This run uses the ASAP7 PDK with modified .lib files. The gates' delay, capacitance and power values were changed, so the results differ from those of the original ASAP7. The other PDK files (.lef, .gds, wire RC) are unchanged.

[config.mk]
export PLATFORM = asap7
export DESIGN_NAME = ahb_output_stage_param
export DESIGN_NICKNAME = d
export VERILOG_FILES = /design/src/rtl/ahb_output_stage_param.sv
export SDC_FILE = /design/constraint.sdc
export NUM_CORES = 1
export LEC_CHECK = 0
export BC_NLDM_LIB_FILES = /design/modified/asap7sc7p5t_AO_RVT_FF_nldm_211120.lib /design/modified/asap7sc7p5t_INVBUF_RVT_FF_nldm_220122.lib /design/modified/asap7sc7p5t_OA_RVT_FF_nldm_211120.lib /design/modified/asap7sc7p5t_SIMPLE_RVT_FF_nldm_211120.lib /design/modified/asap7sc7p5t_SEQ_RVT_FF_nldm_220123.lib
export BUFFER_PORTS_ARGS = -buffer_cell BUFx2_ASAP7_75t_R
export CAP_MARGIN = 20
export CORE_UTILIZATION = 40
export CORNER = BC
export CTS_CLUSTER_SIZE = 28
export DETAILED_ROUTE_END_ITERATION = 8
export GPL_TIMING_DRIVEN = 0
export PLACE_DENSITY = 0.81
export SLEW_MARGIN = 5
export SYNTH_ARGS = -nofsm -noshare
export SYNTH_HDL_FRONTEND = slang
export SYNTH_SLANG_ARGS = --single-unit
[constraint.sdc]
# times in ps, capacitances in fF
create_clock -name HCLK -period 460 [get_ports HCLK]
set_clock_uncertainty 15 [all_clocks]
set_input_delay 69 -clock HCLK [delete_from_list [all_inputs] [get_ports HCLK]]
set_output_delay 69 -clock HCLK [all_outputs]
set_load 3 [all_outputs]
[src/rtl/ahb_output_stage_param.sv]
// AHB-Lite output stage: arbitrates NPORTS input stages onto one shared slave.
// Define AHB_OS_ROUND_ROBIN_EN for round-robin arbitration; otherwise fixed priority (port 0 highest).

module ahb_output_stage_param #(
   parameter int NPORTS = 4,
   parameter int AW     = 32,
   parameter int DW     = 32
) (
   input  logic                HCLK,
   input  logic                HRESETn,
   input  logic [NPORTS-1:0]   sel_op,
   input  logic [NPORTS-1:0]   held_tran_op,
   input  logic [NPORTS*AW-1:0] addr_op,
   input  logic [2*NPORTS-1:0] trans_op,
   input  logic [NPORTS-1:0]   write_op,
   input  logic [3*NPORTS-1:0] size_op,
   input  logic [3*NPORTS-1:0] burst_op,
   input  logic [4*NPORTS-1:0] prot_op,
   input  logic [4*NPORTS-1:0] master_op,
   input  logic [NPORTS-1:0]   mastlock_op,
   input  logic [DW*NPORTS-1:0] wdata_op,
   input  logic                HREADYOUTM,
   output logic [NPORTS-1:0]   active_op,
   output logic                HSELM,
   output logic [AW-1:0]       HADDRM,
   output logic [1:0]          HTRANSM,
   output logic                HWRITEM,
   output logic [2:0]          HSIZEM,
   output logic [2:0]          HBURSTM,
   output logic [3:0]          HPROTM,
   output logic [3:0]          HMASTERM,
   output logic                HMASTLOCKM,
   output logic                HREADYMUXM,
   output logic [DW-1:0]       HWDATAM
);

   localparam int PW = $clog2(NPORTS);

   localparam logic [1:0] TRN_IDLE = 2'b00;
   localparam logic [1:0] TRN_BUSY = 2'b01;
   localparam logic [1:0] TRN_NSEQ = 2'b10;
   localparam logic [1:0] TRN_SEQ  = 2'b11;
   localparam logic [2:0] BRST_INCR = 3'b001;

   logic [AW-1:0] addr_arr   [NPORTS];
   logic [1:0]    trans_arr  [NPORTS];
   logic [2:0]    size_arr   [NPORTS];
   logic [2:0]    burst_arr  [NPORTS];
   logic [3:0]    prot_arr   [NPORTS];
   logic [3:0]    master_arr [NPORTS];
   logic [DW-1:0] wdata_arr  [NPORTS];

   for (genvar g = 0; g < NPORTS; g++) begin : g_unpack
      assign addr_arr[g]   = addr_op[g*AW +: AW];
      assign trans_arr[g]  = trans_op[g*2 +: 2];
      assign size_arr[g]   = size_op[g*3 +: 3];
      assign burst_arr[g]  = burst_op[g*3 +: 3];
      assign prot_arr[g]   = prot_op[g*4 +: 4];
      assign master_arr[g] = master_op[g*4 +: 4];
      assign wdata_arr[g]  = wdata_op[g*DW +: DW];
   end

   logic [NPORTS-1:0] req;
   logic [PW-1:0]     addr_in_port;
   logic [PW-1:0]     data_in_port;
   logic [PW-1:0]     winner;
   logic              no_port;
   logic              slave_sel;
   logic              hsel_lock;
   logic              hlock_arb;
   logic              hold;
   logic              accepted;
   logic              upd_grant;
   logic [4:0]        beat_cnt;
   logic [4:0]        beat_load;

   assign req = held_tran_op & sel_op;

   always_comb begin
      HSELM      = 1'b0;
      HADDRM     = '0;
      HTRANSM    = TRN_IDLE;
      HWRITEM    = 1'b0;
      HSIZEM     = '0;
      HBURSTM    = '0;
      HPROTM     = '0;
      HMASTERM   = '0;
      HMASTLOCKM = 1'b0;
      active_op  = '0;
      if (!no_port) begin
         HSELM      = sel_op[addr_in_port];
         HADDRM     = addr_arr[addr_in_port];
         HTRANSM    = trans_arr[addr_in_port];
         HWRITEM    = write_op[addr_in_port];
         HSIZEM     = size_arr[addr_in_port];
         HBURSTM    = burst_arr[addr_in_port];
         HPROTM     = prot_arr[addr_in_port];
         HMASTERM   = master_arr[addr_in_port];
         HMASTLOCKM = mastlock_op[addr_in_port];
         active_op[addr_in_port] = 1'b1;
      end
   end

   assign HREADYMUXM = slave_sel ? HREADYOUTM : 1'b1;
   assign HWDATAM    = wdata_arr[data_in_port];

   always_comb begin
      case (HBURSTM)
         3'b010, 3'b011: beat_load = 5'd3;
         3'b100, 3'b101: beat_load = 5'd7;
         3'b110, 3'b111: beat_load = 5'd15;
         default:        beat_load = 5'd0;
      endcase
   end

   assign accepted  = HREADYMUXM & HSELM;
   assign hlock_arb = HMASTLOCKM & (hsel_lock | HSELM);

   // The NONSEQ of a fixed-length burst also holds, so the grant cannot move
   // on the very edge that loads the beat counter.
   assign hold = (beat_cnt != 5'd0)
               | (((HTRANSM == TRN_BUSY) | (HTRANSM == TRN_SEQ)) & (HBURSTM == BRST_INCR))
               | hlock_arb
               | (accepted & (HTRANSM == TRN_NSEQ) & (beat_load != 5'd0));

   assign upd_grant = HREADYMUXM & ~hold;

`ifdef AHB_OS_ROUND_ROBIN_EN
   logic [PW-1:0] rr_ptr;

   always_comb begin
      int  idx;
      logic found;
      idx    = 0;
      found  = 1'b0;
      winner = rr_ptr;
      for (int k = 1; k <= NPORTS; k++) begin
         idx = (int'(rr_ptr) + k) % NPORTS;
         if (!found && req[idx]) begin
            winner = PW'(idx);
            found  = 1'b1;
         end
      end
   end

   always_ff @(posedge HCLK or negedge HRESETn) begin
      if (!HRESETn)
         rr_ptr <= PW'(NPORTS - 1);
      else if (upd_grant && (|req))
         rr_ptr <= winner;
   end
`else
   always_comb begin
      winner = '0;
      for (int k = NPORTS - 1; k >= 0; k--)
         if (req[k]) winner = PW'(k);
   end
`endif

   always_ff @(posedge HCLK or negedge HRESETn) begin
      if (!HRESETn) begin
         addr_in_port <= '0;
         no_port      <= 1'b1;
      end else if (upd_grant) begin
         if (|req) begin
            addr_in_port <= winner;
            no_port      <= 1'b0;
         end else begin
            no_port      <= 1'b1;
         end
      end
   end

   always_ff @(posedge HCLK or negedge HRESETn) begin
      if (!HRESETn) begin
         data_in_port <= '0;
         slave_sel    <= 1'b0;
         hsel_lock    <= 1'b0;
         beat_cnt     <= '0;
      end else if (HREADYMUXM) begin
         data_in_port <= addr_in_port;
         slave_sel    <= HSELM;
         if (!HMASTLOCKM)
            hsel_lock <= 1'b0;
         else if (HSELM && HTRANSM[1])
            hsel_lock <= 1'b1;
         if (accepted) begin
            case (HTRANSM)
               TRN_NSEQ: beat_cnt <= beat_load;
               TRN_SEQ:  if (beat_cnt != 5'd0) beat_cnt <= beat_cnt - 5'd1;
               TRN_IDLE: beat_cnt <= '0;
               default:  ;
            endcase
         end
      end
   end

endmodule

[asap7_excerpts/config.mk]
# From asap7/config.mk (excerpt)
# A value set with ?= is a default, which the design's own settings replace.
export DONT_USE_CELLS          = *x1p*_ASAP7* *xp*_ASAP7*
export DONT_USE_CELLS          += SDF* ICG*
export PLACE_DENSITY ?= 0.60
export MIN_ROUTING_LAYER       ?= M2
export MIN_CLK_ROUTING_LAYER   ?= M4
export MAX_ROUTING_LAYER       ?= M7
[asap7_excerpts/tech.lef]
# From asap7/lef/asap7_tech_1x_201209.lef (excerpt)
LAYER M1
  TYPE ROUTING ;
  DIRECTION VERTICAL ;
  PITCH 0.036 ;
  WIDTH 0.018 ;
END M1
LAYER M2
  TYPE ROUTING ;
  DIRECTION HORIZONTAL ;
  WIDTH 0.018 ;
  PITCH 0.045 0.036 ;
END M2
LAYER M3
  TYPE ROUTING ;
  DIRECTION VERTICAL ;
  PITCH 0.036 ;
  WIDTH 0.018 ;
END M3
LAYER M4
  TYPE ROUTING ;
  DIRECTION HORIZONTAL ;
  PITCH 0.048 ;
  WIDTH 0.024 ;
END M4
LAYER M5
  TYPE ROUTING ;
  DIRECTION VERTICAL ;
  PITCH 0.048 ;
  WIDTH 0.024 ;
END M5
LAYER M6
  TYPE ROUTING ;
  DIRECTION HORIZONTAL ;
  PITCH 0.064 ;
  WIDTH 0.032 ;
END M6
LAYER M7
  TYPE ROUTING ;
  DIRECTION VERTICAL ;
  PITCH 0.064 ;
  WIDTH 0.032 ;
  TYPE ROUTING ;
  DIRECTION VERTICAL ;
END M7
# From asap7/lef/asap7sc7p5t_28_R_1x_220121a.lef (excerpt)
SITE asap7sc7p5t
  CLASS CORE ;
  SIZE 0.054 BY 0.270 ;
END asap7sc7p5t
[asap7_excerpts/setRC.tcl]
# From asap7/setRC.tcl (excerpt)
# Resistance in kohm and capacitance in fF, per um of wire. Final timing uses extracted values instead.
set_layer_rc -layer M2 -resistance 4.62311E-02 -capacitance 1.84542E-01
set_layer_rc -layer M3 -resistance 3.63251E-02 -capacitance 1.53955E-01
set_layer_rc -layer M4 -resistance 2.03083E-02 -capacitance 1.89434E-01
set_layer_rc -layer M5 -resistance 1.93005E-02 -capacitance 1.71593E-01
set_layer_rc -layer M6 -resistance 1.18619E-02 -capacitance 1.76146E-01
set_layer_rc -layer M7 -resistance 1.25311E-02 -capacitance 1.47030E-01
set_wire_rc -signal -resistance 3.23151E-02 -capacitance 1.73323E-01
set_wire_rc -clock -resistance 5.13971E-02 -capacitance 1.44549E-01
[asap7_excerpts/modified/cells.lib]
/* modified .lib: these are not the original PDK's values */
/* Excerpt of the modified library that the flow read. It holds, for a selection of cell families,
   the type with the most instances after synthesis. Some cells of the worst setup path after layout
   are included. Delay tables are given for some arcs of that path, cut to the rows and columns near
   its slews and loads. Where several tables fit an arc's edges, the slowest sets its delay; tables
   that set no delay on this path are left out. Further tables are examples, with their first few
   index points only. Units and nominal conditions, the same in each file, are given once.
   Everything else is left out. */
/* /design/modified/asap7sc7p5t_AO_RVT_FF_nldm_211120.lib (modified) */
library (asap7sc7p5t_AO_RVT_FF_nldm_211120) {
  delay_model : table_lookup;
  capacitive_load_unit (1,ff);
  leakage_power_unit : "1pW";
  time_unit : "1ps";
  voltage_unit : "1V";
  nom_voltage : 0.77;
  lu_table_template (delay_template_7x7_x1) {
    variable_1 : input_net_transition;
    variable_2 : total_output_net_capacitance;
  }
  power_lut_template (power_template_7x7_x1) {
    variable_1 : input_transition_time;
    variable_2 : total_output_net_capacitance;
  }
  cell (AO21x1_ASAP7_75t_R) {
    area : 0.08748;
    leakage_power () {
      value : 109.9;
    }
    pin (Y) {
      direction : output;
      function : "(A1 * A2) + (B)";
      timing () {
        related_pin : "B";
        timing_sense : positive_unate;
        timing_type : combinational;
        when : "(!A1 * A2)";
        cell_fall (delay_template_7x7_x1) {
          index_1 ("5, 10");
          index_2 ("0.72, 1.44, 2.88");
          values ( \
            "25.0265, 28.6721, 35.0054", \
            "26.8882, 30.5366, 36.8512" \
          );
        }
      }
      internal_power () {
        related_pin : "B";
        when : "(!A1 * !A2)";
        rise_power (power_template_7x7_x1) {
          index_1 ("5, 10, 20");
          index_2 ("0.72, 1.44");
          values ( \
            "0.107124, 0.112164", \
            "0.101981, 0.106127", \
            "0.0989688, 0.102728" \
          );
        }
      }
    }
    pin (A1) {
      direction : input;
      capacitance : 0.663409;
    }
    pin (A2) {
      direction : input;
      capacitance : 0.678565;
    }
    pin (B) {
      direction : input;
      capacitance : 0.678875;
    }
  }
}
/* /design/modified/asap7sc7p5t_INVBUF_RVT_FF_nldm_220122.lib (modified) */
library (asap7sc7p5t_INVBUF_RVT_FF_nldm_211120) {
  lu_table_template (delay_template_7x7_x1) {
    variable_1 : input_net_transition;
    variable_2 : total_output_net_capacitance;
  }
  cell (BUFx2_ASAP7_75t_R) {
    area : 0.0729;
    leakage_power () {
      value : 105.244;
    }
    pin (Y) {
      direction : output;
      function : "A";
    }
    pin (A) {
      direction : input;
      capacitance : 0.68091;
    }
  }
  cell (BUFx6f_ASAP7_75t_R) {
    area : 0.1458;
    pin (Y) {
      direction : output;
      function : "A";
      timing () {
        related_pin : "A";
        timing_sense : positive_unate;
        timing_type : combinational;
        cell_fall (delay_template_7x7_x1) {
          index_1 ("40, 80, 160");
          index_2 ("11.52, 23.04");
          values ( \
            "24.6632, 29.4686", \
            "31.0238, 35.9973", \
            "39.8751, 45.0597" \
          );
        }
      }
    }
    pin (A) {
      direction : input;
      capacitance : 1.57313;
    }
  }
  cell (INVx1_ASAP7_75t_R) {
    area : 0.04374;
    leakage_power () {
      value : 31.6377;
    }
    pin (Y) {
      direction : output;
      function : "!A";
      timing () {
        related_pin : "A";
        timing_sense : negative_unate;
        timing_type : combinational;
        cell_rise (delay_template_7x7_x1) {
          index_1 ("5, 10");
          index_2 ("0.72, 1.44, 2.88");
          values ( \
            "4.99362, 6.89237, 10.6104", \
            "6.41468, 8.50924, 12.2106" \
          );
        }
      }
    }
    pin (A) {
      direction : input;
      capacitance : 0.786273;
    }
  }
}
/* /design/modified/asap7sc7p5t_OA_RVT_FF_nldm_211120.lib (modified) */
library (asap7sc7p5t_OA_RVT_FF_nldm_211120) {
  lu_table_template (delay_template_7x7_x1) {
    variable_1 : input_net_transition;
    variable_2 : total_output_net_capacitance;
  }
  power_lut_template (power_template_7x7_x1) {
    variable_1 : input_transition_time;
    variable_2 : total_output_net_capacitance;
  }
  cell (OA211x2_ASAP7_75t_R) {
    area : 0.11664;
    leakage_power () {
      value : 164.805;
    }
    pin (Y) {
      direction : output;
      function : "(A1 * B * C) + (A2 * B * C)";
      timing () {
        related_pin : "B";
        timing_sense : positive_unate;
        timing_type : combinational;
        when : "(A1 * A2 * C)";
        cell_fall (delay_template_7x7_x1) {
          index_1 ("5, 10");
          index_2 ("1.44, 2.88");
          values ( \
            "33.7536, 37.5537", \
            "35.8439, 39.6397" \
          );
        }
      }
      internal_power () {
        related_pin : "C";
        when : "(!A1 * A2 * B)";
        rise_power (power_template_7x7_x1) {
          index_1 ("5, 10");
          index_2 ("1.44, 2.88");
          values ( \
            "0.212846, 0.218411", \
            "0.210873, 0.216249" \
          );
        }
      }
    }
    pin (A1) {
      direction : input;
      capacitance : 0.654811;
    }
    pin (A2) {
      direction : input;
      capacitance : 0.690207;
    }
    pin (B) {
      direction : input;
      capacitance : 0.528791;
    }
    pin (C) {
      direction : input;
      capacitance : 0.541186;
    }
  }
}
/* /design/modified/asap7sc7p5t_SIMPLE_RVT_FF_nldm_211120.lib (modified) */
library (asap7sc7p5t_SIMPLE_RVT_FF_nldm_250407) {
  lu_table_template (delay_template_7x7) {
    variable_1 : input_net_transition;
    variable_2 : total_output_net_capacitance;
  }
  power_lut_template (power_template_7x7) {
    variable_1 : input_transition_time;
    variable_2 : total_output_net_capacitance;
  }
  cell (AND2x2_ASAP7_75t_R) {
    area : 0.08748;
    cell_leakage_power : 80.4228;
    leakage_power () {
      value : 80.4228;
    }
    pin (Y) {
      direction : output;
      function : "(A * B)";
      timing () {
        related_pin : "A";
        timing_sense : positive_unate;
        timing_type : combinational;
        cell_fall (delay_template_7x7) {
          index_1 ("20, 40, 80");
          index_2 ("1.44, 2.88");
          values ( \
            "24.1752, 26.9292", \
            "30.5996, 33.4751", \
            "39.6988, 42.8143" \
          );
        }
      }
      internal_power () {
        related_pin : "B";
        rise_power (power_template_7x7) {
          index_1 ("5, 10");
          index_2 ("1.44, 2.88");
          values ( \
            "0.635221, 0.656434", \
            "0.625616, 0.644158" \
          );
        }
      }
    }
    pin (A) {
      direction : input;
      capacitance : 0.559872;
    }
    pin (B) {
      direction : input;
      capacitance : 0.571241;
    }
  }
  cell (NAND2x1_ASAP7_75t_R) {
    area : 0.08748;
    cell_leakage_power : 131.441;
    leakage_power () {
      value : 131.441;
    }
    pin (Y) {
      direction : output;
      function : "(!A) + (!B)";
      timing () {
        related_pin : "A";
        timing_sense : negative_unate;
        timing_type : combinational;
        cell_rise (delay_template_7x7) {
          index_1 ("5, 10, 20");
          index_2 ("0.72, 1.44, 2.88");
          values ( \
            "7.98759, 10.0499, 14.0588", \
            "9.6758, 11.7504, 15.7866", \
            "12.6631, 15.1316, 19.3269" \
          );
        }
      }
    }
    pin (A) {
      direction : input;
      capacitance : 1.53215;
    }
    pin (B) {
      direction : input;
      capacitance : 1.53438;
    }
  }
  cell (NOR2x1_ASAP7_75t_R) {
    area : 0.08748;
    cell_leakage_power : 57.7999;
    leakage_power () {
      value : 57.7999;
    }
    pin (Y) {
      direction : output;
      function : "(!A * !B)";
      timing () {
        related_pin : "A";
        timing_sense : negative_unate;
        timing_type : combinational;
        cell_rise (delay_template_7x7) {
          index_1 ("5, 10");
          index_2 ("0.72, 1.44, 2.88");
          values ( \
            "11.0517, 14.1287, 20.1469", \
            "13.0369, 16.2121, 22.2603" \
          );
        }
      }
    }
    pin (A) {
      direction : input;
      capacitance : 1.18749;
    }
    pin (B) {
      direction : input;
      capacitance : 1.20357;
    }
  }
  cell (OR2x2_ASAP7_75t_R) {
    area : 0.08748;
    cell_leakage_power : 95.0511;
    leakage_power () {
      value : 95.0511;
    }
    pin (Y) {
      direction : output;
      function : "(A) + (B)";
      timing () {
        related_pin : "B";
        timing_sense : positive_unate;
        timing_type : combinational;
        cell_fall (delay_template_7x7) {
          index_1 ("10, 20, 40");
          index_2 ("1.44, 2.88");
          values ( \
            "25.3335, 28.8392", \
            "29.6652, 33.1514", \
            "36.2588, 39.8721" \
          );
        }
      }
    }
    pin (A) {
      direction : input;
      capacitance : 0.780802;
    }
    pin (B) {
      direction : input;
      capacitance : 0.777977;
    }
  }
  cell (TIEHIx1_ASAP7_75t_R) {
    area : 0.04374;
    cell_leakage_power : 1.3924;
    leakage_power () {
      value : 1.3924;
    }
    pin (H) {
      direction : output;
      function : "1";
    }
  }
  cell (XNOR2x2_ASAP7_75t_R) {
    area : 0.16038;
    cell_leakage_power : 253.159;
    leakage_power () {
      value : 253.159;
    }
    pin (Y) {
      direction : output;
      function : "(A * B) + (!A * !B)";
      timing () {
        related_pin : "A";
        timing_sense : non_unate;
        timing_type : combinational;
        cell_rise (delay_template_7x7) {
          index_1 ("5, 10");
          index_2 ("1.44, 2.88, 5.76");
          values ( \
            "31.9324, 35.4242, 41.6932", \
            "33.7117, 37.2118, 43.4745" \
          );
        }
      }
    }
    pin (A) {
      direction : input;
      capacitance : 1.43938;
    }
    pin (B) {
      direction : input;
      capacitance : 1.34907;
    }
  }
}
/* /design/modified/asap7sc7p5t_SEQ_RVT_FF_nldm_220123.lib (modified) */
library (asap7sc7p5t_SEQ_RVT_FF_nldm_220123) {
  lu_table_template (delay_template_7x7) {
    variable_1 : input_net_transition;
    variable_2 : total_output_net_capacitance;
  }
  cell (DFFASRHQNx1_ASAP7_75t_R) {
    area : 0.37908;
    leakage_power () {
      value : 339.394;
    }
    pin (QN) {
      direction : output;
      function : "IQN";
      timing () {
        related_pin : "CLK";
        timing_sense : non_unate;
        timing_type : rising_edge;
        cell_fall (delay_template_7x7) {
          index_1 ("10, 20");
          index_2 ("1.44, 2.88, 5.76");
          values ( \
            "64.646, 74.3735, 89.2043", \
            "68.9518, 78.6926, 93.5242" \
          );
        }
      }
    }
    pin (CLK) {
      direction : input;
      capacitance : 0.613845;
    }
    pin (D) {
      direction : input;
      capacitance : 0.760583;
    }
    pin (RESETN) {
      direction : input;
      capacitance : 0.979549;
    }
    pin (SETN) {
      direction : input;
      capacitance : 1.42064;
    }
    ff (IQN,IQNN) {
      clear : "!SETN";
      clocked_on : "CLK";
      next_state : "!D";
      preset : "!RESETN";
    }
  }
}
Results with the modified .lib:
# Use of the excerpt's cells after synthesis
# synth_cell_usage
lib_cell	n	area_um2
AND2x2	131	11.460
AO21x1	124	10.848
OA211x2	85	9.914
INVx1	81	3.543
BUFx2	60	4.374
NAND2x1	48	4.199
OR2x2	44	3.849
DFFASRHQNx1	12	4.549
NOR2x1	5	0.437
BUFx6f	2	0.292
XNOR2x2	1	0.160
TIEHIx1	1	0.044
other types (21)	89	10.789
all cells	683	64.458

# Slew, load and delay along the final worst setup path
# Loads are pin plus wire capacitance. Wire resistance can move a delay away from a plain table lookup.
# layout_launch
kind	register to output
launch_clk_at_ps	36.3
# layout_path_arcs
lib_cell	arc	edge_in_out	wire_delay_in_ps	input_slew_ps	load_fF	cell_delay_ps	out_arrival_ps
DFFASRHQNx1	CLK -> QN	rise -> fall	0.0	13.5	4.94	86.0	122.3
BUFx6f	A -> Y	fall -> fall	0.9	60.1	14.00	28.5	151.6
BUFx2	A -> Y	fall -> fall	0.7	17.2	8.65	25.0	177.3
BUFx2	A -> Y	fall -> fall	1.8	26.2	8.85	27.7	206.9
AND2x2	A -> Y	fall -> fall	1.4	26.6	0.72	24.9	233.1
AO21x1	B -> Y	fall -> fall	0.1	7.3	1.79	30.9	264.0
OR2x2	B -> Y	fall -> fall	0.5	21.7	0.58	28.1	292.6
OA211x2	B -> Y	fall -> fall	0.0	9.0	1.54	35.6	328.3
BUFx2	A -> Y	fall -> fall	0.3	15.2	3.91	19.2	347.8
# layout_path_end
t_arrival_ps	348.7
required_time_ps	376.0
slack_ps	27.3

Results with the modified .lib:
==> run metrics <==
status=completed; Rows=between 40 and 50; post-synthesis instance total=between 600 and 700; PortBufs=approximately 430; vias in the first global route=~8,000; Final period util=roughly 94%; most used cell, CP=BUFx2; maximum vdd drop=roughly 0.0040 V; Seq pwr share=between 3 and 4%; Clk pin slew, worst setup/hold paths=14 ps; largest family of logic cells by synthesized area=compound AO/OA/AOI/OAI gates; max cap viols=0; # H-tree levels=1; Clock Power Share=2.0%; CP Launch Type=register; Hold WC Path Type=input port to asynchronous set/reset pin; Switch Pwr=0.995 mW; placed instance count=1,212; CTS resizes=0; Initial Util=between 40 and 50%; total chip power=between 2 and 2.5 mW; ranking of synthesized cells by area=AND2x2, AO21x1, OA211x2; synthesis-to-finish area growth=53.7%; Final Hold Viols=0; Final nets=1,464; hold_buf cts=0; LEAKAGE=76.4 nW; Int Pwr=between 1 and 1.5 mW; Yosys top cell area share=approximately 18%; worst path bufs/invs=4; CTS tree=built; Finished Layout Cells=about 1,200; drt wl/cell=2.23 microns; Placer Congestion=around 0.6; Tmin final=~430 ps; first-pass GRT wire length=around 3900 microns; DR WL M4=608 microns; GR Overflow Total=0; Worst slew margin=72.0%; Slew @ Worst Pin=89.7 ps; final WL=around 2700 microns; simple-gate share of the synthesized area=34.3%; FFs w/ async S/R, synth=between 90% and 100%; DRC=0; chip width=14.7 microns; initial drt markers=between 200 and 250; # IOs=427; ratio of cells with drive above 1 in the final layout=a little under three quarters; PD cells=roughly 21,000 nW/um^2; WL M2=751 microns; post-synthesis compound-gate area fraction=approximately 45%; Max Root-Sink Buffers=2; post-synthesis xor/xnor area fraction=less than 1%; Net Sw Frac=48.3%; Main synth FF type=DFFASRHQNx1; total track usage=14.4%; Post-DRT Antenna Nets=0; Slew Viols, Final=0; CP max stage delay=around 86 ps; vias per cell=6.62; Adder-Cell Fraction of Synth Area=0%; dominant cell type by area after synthesis=AND2x2; chip height=approximately 15 microns; sequential share of the synthesized area=7.06%; CTS Root Cell=BUFx4; Syn. warnings=1; CP max stage cell=DFFASRHQNx1; Post-synth top cells=AND2x2, AO21x1, OA211x2, INVx1, BUFx2; CP Capture Type=output port; Antenna diodes=0; Max Fclk=2310 MHz; Sinks on Clock Net=12; Worst Path Required=between 300 and 400 ps; Syn Std Cell Area=roughly 64 sq um; CP delay by family, top=buffers and inverters; post-detail-place hpwl=2370 microns; Post-CTS Setup Inserts=0; Mean Syn Cell Area=roughly 0.094 sq um; unrepaired setup endpoints after global routing=no; kind of critical path=register to output port; crit-path cells=BUFx6f > BUFx2 > BUFx2 > AND2x2 > AO21x1 > OR2x2 > OA211x2 > BUFx2; final setup fails=0; Gate power share=94.3%; most common cell in the netlist=AND2x2; clock latency on the worst-skew pair=roughly 36 ps; worst hold slack=8.25 ps; largest fanout on the critical path=10; die area=216 sq um; setup TNS=0 ps; WL M3=1120 microns; cts bufs inserted=3; largest net degree at the start of global routing=13; router iterations before antenna repair=4; vias=a little over 8,000; register bit total from synthesis=12; Core Box Area=roughly 160 sq um; post-route core utilization=between 60% and 70%; post-synthesis cell type count=33; WP data arrival=between 300 and 400 ps
[final timing paths]
kind | cells after the start | end | start | slack (ps)
setup / recovery | 8 | HADDRM[27] | addr_in_port[1]$_DFFE_PN0P_ | 27
hold / removal | 1 | slave_sel$_DFFE_PN0P_ | HRESETn | 8
setup reg to reg | 7 | addr_in_port[0]$_DFFE_PN0P_ | addr_in_port[1]$_DFFE_PN0P_ | 98
hold reg to reg | 1 | beat_cnt[4]$_DFFE_PN0P_ | beat_cnt[4]$_DFFE_PN0P_ | 54
max in group asynchronous | 1 | no_port$_DFFE_PN1P_ | HRESETn | 383
min in group HCLK | 1 | beat_cnt[4]$_DFFE_PN0P_ | beat_cnt[4]$_DFFE_PN0P_ | 54
[cells in the final DEF, fill, tap and decap left out, drive strengths merged]
master and n:
AND5 1, AOI21 2, OR5 3, TIEHI 12
AOI211 3, INV 83, OAI21 2, NOR3 1
OA31 1, OA22 1, BUF 493, OR3 4
NOR2 5, AND3 8, AOI22 3, XNOR2 1
AO22 5, AO211 6, OA21 36, DFFASRHQN 12
NAND3 1, AO21 126, AO32 4, AND4 3
NAND2 48, OA211 85, OR2 44, AND2 131
[logic make-up after synthesis]
group,count (synthesis)
flops,12
compound gates,274
simple gates,249
buf+inv,146
other cells,1
xor+xnor,1
[power by group through the flow]
stage / sequential [mW] / combinational [mW] / clock (mW)
finish: 0.0773 / 1.94 / 0.0407
CTS: 0.0773 / 1.95 / 0.0409
detailed placement: 0.0779 / 1.94 / 0
global route: 0.0785 / 2.01 / 0.0422
global placement: 0.0781 / 1.94 / 0
floorplan: 0.0761 / 1.45 / 0
[sequential cells by signal, indices dropped and copies added, names as in the netlist]
signal and cells:
addr_in_port 2, no_port 1, hsel_lock 1, beat_cnt 5, slave_sel 1, data_in_port 2
[per-layer routing]
| metal | up-vias | share of wire [%] | track usage [%] |
|---|---|---|---|
| M7 | - | 0 | 0 |
| M5 | 2 | 8.5 | 6.83 |
| M3 | 819 | 41 | 27.1 |
| M1 | 3189 | - | - |
| M4 | 184 | 22 | 10.6 |
| M2 | 3858 | 28 | 26.8 |
| M6 | 0 | 0 | 0 |
[through the flow]
stage | setup slack (ps) | area (sq um)
6_report | 27.3 | 99.1
5_1_grt | 18.8 | 99.1
4_1_cts | 27.6 | 99.1
3_5_place_dp | 71.7 | 98.7
3_3_place_gp | 70.9 | 98.7
2_1_floorplan | 119 | 64.9
[layout make-up]
class / instances / area (sq um)
timing repair buffer: 426 / 31.1
sequential: 12 / 4.55
multi-input combinational: 524 / 51.2
tap: 92 / 2.68
inverter: 83 / 3.73
clock buffer: 4 / 0.423
tie: 12 / 0.525
fill: 961 / 57.8
buffer: 63 / 4.93
[worst register-to-register path: stages (launching register included)]
cell         delay, ps
DFFASRHQNx1         86
BUFx6f              29
INVx4               14
AO211x2             49
AO22x1              40
AO21x2              45
AND5x1              41
AO21x1              23
No activity file was read; power rests on OpenSTA's default activity.
